## src/rtl/mem_dma_pkg.sv

```systemverilog
// mem_dma_pkg: shared FSM state encoding and transfer-mode constants for the block-transfer engine.
package mem_dma_pkg;
  typedef enum logic [2:0] {
    S_IDLE,
    S_READ,
    S_WRITE,
    S_FILL,
    S_DONE
  } state_t;
  localparam logic MODE_COPY = 1'b0;
  localparam logic MODE_FILL = 1'b1;
endpackage

```

## src/rtl/mem_dma_if.sv

```systemverilog
// mem_dma_if: data-memory port; master drives address/write, slave returns combinational read data.
interface mem_dma_if #(
  parameter int ADDR_W = 4,
  parameter int DATA_W = 32
);
  logic [ADDR_W-1:0] mem_addr;
  logic              mem_we;
  logic [DATA_W-1:0] mem_wdata;
  logic [DATA_W-1:0] mem_rdata;
  modport master (output mem_addr, mem_we, mem_wdata, input mem_rdata);
  modport slave (input mem_addr, mem_we, mem_wdata, output mem_rdata);
endinterface

```

## src/rtl/mem_dma.sv

```systemverilog
// mem_dma: single-channel copy/fill engine on the data-memory port with a wrapping sum of written words.
module mem_dma
  import mem_dma_pkg::*;
#(
  parameter int ADDR_W = 4,
  parameter int DATA_W = 32,
  parameter int LEN_W  = ADDR_W + 1
) (
  input  logic              clk,
  input  logic              rst,
  input  logic              start,
  input  logic              mode,
  input  logic [ADDR_W-1:0] src,
  input  logic [ADDR_W-1:0] dst,
  input  logic [LEN_W-1:0]  len,
  input  logic [DATA_W-1:0] fill_val,
  output logic              busy,
  output logic              done,
  output logic [DATA_W-1:0] sum,
  mem_dma_if.master         bus
);
  state_t            state, state_nx;
  logic [LEN_W-1:0]  i, len_r;
  logic [ADDR_W-1:0] src_r, dst_r;
  logic [DATA_W-1:0] fill_r, data_r;
  logic              last;
  // mode is not stored: the READ/FILL branch taken at accept already encodes it
  assign last = LEN_W'(i + 1'b1) >= len_r;
  always_ff @(posedge clk or posedge rst)
    if (rst) state <= S_IDLE;
    else     state <= state_nx;
  always_comb begin
    state_nx = state;
    case (state)
      S_IDLE:  if (start) state_nx = len == '0 ? S_DONE : mode == MODE_COPY ? S_READ : S_FILL;
      S_READ:  state_nx = S_WRITE;
      S_WRITE: state_nx = last ? S_DONE : S_READ;
      S_FILL:  state_nx = last ? S_DONE : S_FILL;
      default: state_nx = S_IDLE;
    endcase
  end
  always_ff @(posedge clk or posedge rst)
    if (rst) begin
      i      <= '0;
      len_r  <= '0;
      src_r  <= '0;
      dst_r  <= '0;
      fill_r <= '0;
      data_r <= '0;
      sum    <= '0;
    end else begin
      case (state)
        S_IDLE: if (start) begin
          len_r  <= len;
          src_r  <= src;
          dst_r  <= dst;
          fill_r <= fill_val;
          i      <= '0;
          sum    <= '0;
        end
        S_READ:  data_r <= bus.mem_rdata;
        S_WRITE: begin
          sum <= sum + data_r;
          i   <= i + 1'b1;
        end
        S_FILL: begin
          sum <= sum + fill_r;
          i   <= i + 1'b1;
        end
        default: ;
      endcase
    end
  assign busy          = state != S_IDLE;
  assign done          = state == S_DONE;
  assign bus.mem_we    = state == S_WRITE || state == S_FILL;
  assign bus.mem_addr  = state == S_READ ? src_r + i[ADDR_W-1:0] : bus.mem_we ? dst_r + i[ADDR_W-1:0] : '0;
  assign bus.mem_wdata = state == S_WRITE ? data_r : state == S_FILL ? fill_r : '0;
endmodule
```

## src/flat_wrapper.sv

```systemverilog
// flat-port wrapper written by rule: the top's interface ports become plain ports
module mem_dma_flat import mem_dma_pkg::*;
#(
  parameter int ADDR_W = 4,
  parameter int DATA_W = 32,
  parameter int LEN_W  = ADDR_W + 1
)
  (clk, rst, start, mode, src, dst, len, fill_val, busy, done, sum, bus_mem_addr, bus_mem_we, bus_mem_wdata, bus_mem_rdata);
  mem_dma_if #(.ADDR_W(ADDR_W), .DATA_W(DATA_W)) bus_i ();
  input  logic clk;
  input  logic rst;
  input  logic start;
  input  logic mode;
  input  logic [ADDR_W-1:0] src;
  input  logic [ADDR_W-1:0] dst;
  input  logic [LEN_W-1:0] len;
  input  logic [DATA_W-1:0] fill_val;
  output logic busy;
  output logic done;
  output logic [DATA_W-1:0] sum;
  output wire logic [$bits(bus_i.mem_addr)-1:0] bus_mem_addr;
  output wire logic [$bits(bus_i.mem_we)-1:0] bus_mem_we;
  output wire logic [$bits(bus_i.mem_wdata)-1:0] bus_mem_wdata;
  input wire logic [$bits(bus_i.mem_rdata)-1:0] bus_mem_rdata;
  assign bus_mem_addr = bus_i.mem_addr;
  assign bus_mem_we = bus_i.mem_we;
  assign bus_mem_wdata = bus_i.mem_wdata;
  assign bus_i.mem_rdata = bus_mem_rdata;
  mem_dma #(.ADDR_W(ADDR_W), .DATA_W(DATA_W), .LEN_W(LEN_W)) u_core (.clk(clk), .rst(rst), .start(start), .mode(mode), .src(src), .dst(dst), .len(len), .fill_val(fill_val), .busy(busy), .done(done), .sum(sum), .bus(bus_i));
endmodule
```

## config.mk

```make
export PLATFORM = ihp-sg13g2
export DESIGN_NAME = mem_dma_flat
export DESIGN_NICKNAME = d
export VERILOG_FILES = /design/src/rtl/mem_dma_pkg.sv /design/src/rtl/mem_dma_if.sv /design/src/rtl/mem_dma.sv /design/src/flat_wrapper.sv
export SDC_FILE = /design/constraint.sdc
export NUM_CORES = 1
export LEC_CHECK = 0
export BUFFER_PORTS_ARGS = -buffer_cell sg13g2_buf_2
export CAP_MARGIN = 10
export CORE_ASPECT_RATIO = 0.75
export CORE_UTILIZATION = 52
export DETAILED_ROUTE_END_ITERATION = 8
export PLACE_DENSITY = 0.87
export SKIP_LAST_GASP = 1
export SLEW_MARGIN = 25
export SYNTH_ARGS = -nofsm -noshare
export SYNTH_HDL_FRONTEND = slang
export SYNTH_SLANG_ARGS = --single-unit
```

## constraint.sdc

```tcl
create_clock -name clk -period 2.5 [get_ports clk]
set_input_delay 0.375 -clock clk [delete_from_list [all_inputs] [get_ports clk]]
set_output_delay 0.375 -clock clk [all_outputs]
set_load 0.01 [all_outputs]
```

======== After elaboration in Yosys (flattened, before gate mapping) ========
Index checks and enable logic that the tools add are counted.
storage, ports and cells
  bits in registers ....................... 117
  input port bits ......................... 81
  output and inout bits ................... 71
operators by class
  add/sub/neg operators ................... 5
  $lt $le $gt $ge ......................... 1
  equality and inequality tests ........... 5
  mux-type cells .......................... 14
  reduce and logical (&&, ||, !) cells .... 10
operator list
  operator               number
  $mux W32               3
  $pmux W32 S3           1
  $add A32 B32 Y32       2
  $mux W3                4
  $pmux W3 S4            1
  $pmux W5 S2            1
  $add A4 B4 Y4          2
  $mux W4                2
  $eq A3 B2 Y1 const B   2
  $reduce_and A2 Y1      3
  $reduce_bool A3 Y1     2
  $add A5 B1 Y5 const B  1
  $ge A5 B5 Y1           1
  $logic_not A5 Y1       1
  $mux W5                1
  $eq A3 B1 Y1 const B   1
  $eq A3 B3 Y1 const B   1
  $logic_not A3 Y1       1
  $mux W2                1
  $ne A2 B2 Y1 const B   1
  $reduce_bool A2 Y1     1
  $reduce_or A2 Y1       1
  $logic_or A1 B1 Y1     1

======== Logic depth before layout (Yosys ltp) ========
  depth after elaboration ................. 4
  mapped depth ............................ 20
  mapped depth without buffers ............ 16

======== Worst setup path after synthesis ========
No wires, ideal clock.
  path kind ............................... register -> register
  start point ............................. reg u_core.state[2]
  end point ............................... reg u_core.sum[30]
  setup time .............................. 122 ps
  arrival ................................. 2379 ps
  required time ........................... 2378 ps
  setup slack ............................. -1 ps
  cell stages (with the launch flop) ...... 21
  path buffers ............................ 5
  cells stage by stage .................... dfrbpq_1 -> buf_8 -> nand3b_1 -> buf_4 -> buf_16 -> mux2_1 -> buf_2 -> xor2_1 -> nand4_1 -> nor3_2 -> or2_1 -> buf_4 -> a221oi_1 -> nor4_2 -> nand3_1 -> a221oi_1 -> o21ai_1 -> and2_2 -> xnor2_1 -> o21ai_1 -> nor2b_1
between the ends
  cells in the longest elaborated chain, start to end .. 3
RTL lines
  item                                                                        RTL line       source
  from (decl)                                                                 mem_dma.sv:22  state_t state, state_nx;
  from (signal assigned)                                                      mem_dma.sv:31  else state <= state_nx;
  $eq A3 B2 Y1 / $logic_not A3 Y1 (equally long branches)                     mem_dma.sv:52  case (state)
  $reduce_bool A3 Y1 (no source line) / $ne A2 B2 Y1 (equally long branches)  n/a
  $reduce_and A2 Y1 (no source line)                                          n/a
  to (signal assigned)                                                        mem_dma.sv:63  sum <= sum + data_r;
  to (signal assigned)                                                        mem_dma.sv:67  sum <= sum + fill_r;
  to (decl)                                                                   mem_dma.sv:19  output logic [DATA_W-1:0] sum,
Parallel ways exist; a longest one is shown, timed or not.
A chain may end at the register's enable or synchronous reset.

======== Worst setup path after layout ========
  start point ............................. reg u_core.state[2]
  end point ............................... reg u_core.sum[23]
The elaborated chain is that of the path after synthesis.

==> summary.txt <==
Global routing
  – Pin count of the biggest net entering global routing: 17
  – Total congestion overflow: 0
  – Vias in the first global route: between 7000 and 8000
  – Initial antenna violation count: 0
  – Overall Global Routing Usage: 12.43%
  – First-pass GRT wire length: 55740 µm

CTS
  – CTS tree: done
  – CTS root buf: buf_8
  – CTS HTree Levels: 5
  – Worst-Skew Late Latency: 0.38 ns
  – Clk sink count: 117
  – CTS clk-pin slew, worst paths: 0.02 ns
  – Num CTS Buffers: 49
  – Clock buffer depth: 3
  – Hold buffer count at cts: 0

Setup path
  – Reg2reg setup slack: -0.36 ns
  – CP startpoint kind: register
  – Setup crit end kind: register
  – CP Max Fanout: 8
  – Top cell by count, worst path: o21ai_1
  – WP data required: approximately 2.7 ns
  – Worst path cell trace: nand3b_1 > buf_8 > buf_16 > buf_16 > mux2_1 > o21ai_1 > buf_2 > a221oi_1 > buf_2 > nor3_2 > or2_2 > a221oi_1 > nor4_2 > buf_1 > nand2_2 > o21ai_1 > o21ai_1 > o21ai_1 > xnor2_1 > buf_1 > nor3_1 > a21o_1
  – Worst path top cell family by delay: compound AO/OA/AOI/OAI gates
  – Crit path arrival time: approximately 3.1 ns
  – Critical path class: reg -> reg
  – Worst path max stage delay: 0.24 ns
  – Worst path bufs/invs: 7
  – CP max-delay cell: nor4_2

Floorplanning
  – Core area: ~25000 µm²
  – Die span in x: 222.9 µm
  – Io pins: approximately 150
  – Die Area: 39220 µm²
  – Num rows: 36
  – Starting Density: 54.07%
  – Well tap count: 0
  – Die height: 175.9 µm

Synthesis
  – Post-synthesis sequential area ratio: 41.62%
  – Yosys reg bits: roughly 120
  – Mux cell area share after synthesis: approximately 16%
  – Synthesized cell area: between 10000 and 15000 µm²
  – Avg Inst Size Synth: approximately 16 µm²
  – Simple-gate share of the synthesized area: between 10% and 20%
  – Post-synth top area cell: dfrbpq_1
  – Xor-xnor portion of the synthesized cell area: 5.375%
  – Largest family of logic cells by synthesized area: multiplexers
  – Post-Syn Instances: around 870
  – Unique masters post-synth: 36
  – Compound-gate portion of the synthesized area: 14.96%
  – Synth area leaders: dfrbpq_1 42%, mux2_1 15%, nand2_1 6.3%
  – Yosys warns: 1
  – Post-synth top area share: roughly two fifths
  – Main synth FF type: dfrbpq_1
  – Syn nets: 947

Cells and area
  – Layout area overhead: 27.45%
  – Ant diodes: 0
  – Fin cells: 1183
  – Filler cells: around 1100
  – Nets@finish: between 1000 and 1500
  – Layout cell share with drive strength beyond 1: about a fifth

Drt
  – Routed length on Metal2: 16940 µm
  – Vias: ~7900
  – WL Metal3: 17190 µm
  – WL Metal4: 3516 µm
  – DRT iter0 DRCs: 684
  – DRC: 0
  – Final wirelength: 37730 µm
  – DR vias/cell: roughly 6.7
  – Routed wire length per instance: roughly 32 µm
  – Drt first pass iters: 5
  – Antenna viol nets, final: 0

Placed design
  – I/O Buffers: 151
  – Post-DP HPWL: 25830 µm
  – Cell count after placement: 1073
  – Dpl ws: -0.3056 ns
  – GP Congestion: 0.5715

Timing
  – Fmax: 349.6 MHz
  – Hold Violations, Final: 0
  – Worst slew pin tran: 0.3564 ns
  – Pins Over Slew Limit: 0
  – Finish-stage setup viols: 19
  – RSZ-0062 raised after global routing: true
  – Period utilization: 114.4%
  – Post-layout worst setup margin: -0.3602 ns
  – Slew headroom: approximately 86%
  – Max-fanout violation count: 1
  – Skew final: 0.02716 ns
  – Min cycle time layout: 2.860 ns

Status
  – Failing checks: fanout limit, setup timing
  – Status: complete, but fails checks

Job
  – Max Cap Viol: 0

Hold path
  – Min-delay worst type: in -> reg
[final cells by class]
class                           count  area, µm²  area share, %
Multi-Input combinational cell    637       7161          40.80
Timing Repair Buffer              322       2834          16.14
Clock buffer                       49       1504          8.568
Clock inverter                     11      59.88         0.3411
Inverter                           47      263.1          1.499
Sequential cell                   117       5732          32.65
[metal layers]
layer / GRT usage, % / up-vias / share of wire (%)
Metal1: - / 3682 / -
Metal3: 20.92 / 569 / 46
Metal5: 0 / - / 0.21
Metal4: 1.074 / 16 / 9.3
Metal2: 28.48 / 3679 / 45
[cell usage after synthesis (4+ instances only)]
library cell	count
a221oi_1	15
dfrbpq_1	117
a22oi_1	16
xnor2_1	26
nor2_1	48
buf_1	48
mux2_1	116
nand3_1	9
nand2b_1	7
and2_1	18
a21oi_1	64
nand3b_1	7
buf_4	4
inv_1	46
or2_1	15
nor2b_1	7
or3_1	6
o21ai_1	93
xor2_1	25
nor3_1	10
nand2_1	119
a21o_1	17
buf_2	7
buf_8	4
[registers in the layout, summed over array words and instances (netlist names)]
| register | count |
|---|---|
| u_core.src_r | 4 |
| u_core.fill_r | 32 |
| u_core.sum | 32 |
| u_core.dst_r | 4 |
| u_core.data_r | 32 |
| u_core.i | 5 |
| u_core.len_r | 5 |
| u_core.state | 3 |
[cells in the final DEF, fill, tap and decap left out, drive strengths merged, types with 7 or more instances in the layout]
master / count
a21o: 17
a21oi: 66
a221oi: 15
a22oi: 16
and2: 19
buf: 371
dfrbpq: 117
inv: 58
mux2: 119
nand2: 120
nand2b: 7
nand3: 9
nand3b: 7
nor2: 48
nor2b: 7
nor3: 12
o21ai: 93
or2: 15
xnor2: 26
xor2: 25
[path summary, 6_finish.rpt]
path | from | to | cells after the start
setup / recovery | u_core.state[2]$_DFFE_PP0P_ | u_core.sum[23]$_DFFE_PP0P_ | 22
hold / removal | dst[3] | u_core.dst_r[3]$_DFFE_PP0P_ | 2
setup reg to reg | u_core.state[2]$_DFFE_PP0P_ | u_core.sum[23]$_DFFE_PP0P_ | 22
hold reg to reg | u_core.sum[26]$_DFFE_PP0P_ | u_core.sum[26]$_DFFE_PP0P_ | 2
max in group asynchronous | rst | u_core.fill_r[27]$_DFFE_PP0P_ | 5
min in group asynchronous | rst | u_core.data_r[16]$_DFFE_PP0P_ | 2
[cells by family (layout without fill, tap and decap cells)]
kind of cell / after synthesis / after routing
compound gates: 207 / 207
xor+xnor: 51 / 51
buf+inv: 112 / 429
flops: 117 / 117
mux: 119 / 119
simple gates: 260 / 260
[timing repair]
action	CTS	global route
endpoints found under the setup margin	15	22
pin swaps	36	36
cloned	0	0
setup buffers	37	20
resized for setup	15	10
[through the flow]
step	hold slack, ns	cell area [µm²]	utilization, %	setup TNS [ns]
finish	0.1867	17550	68.91	-4.662
global route	0.1442	17550	68.91	-7.601
CTS	0.1738	17380	68.24	-0.9097
detailed placement	0.3121	15430	60.56	-2.576
global placement	0.3112	15420	60.53	-0.01111
floorplan	0.2982	13770	-	0
Power is left out: the tool's default activity adds up to more than one toggle a clock period on the data nets, which glitch-free logic cannot reach.
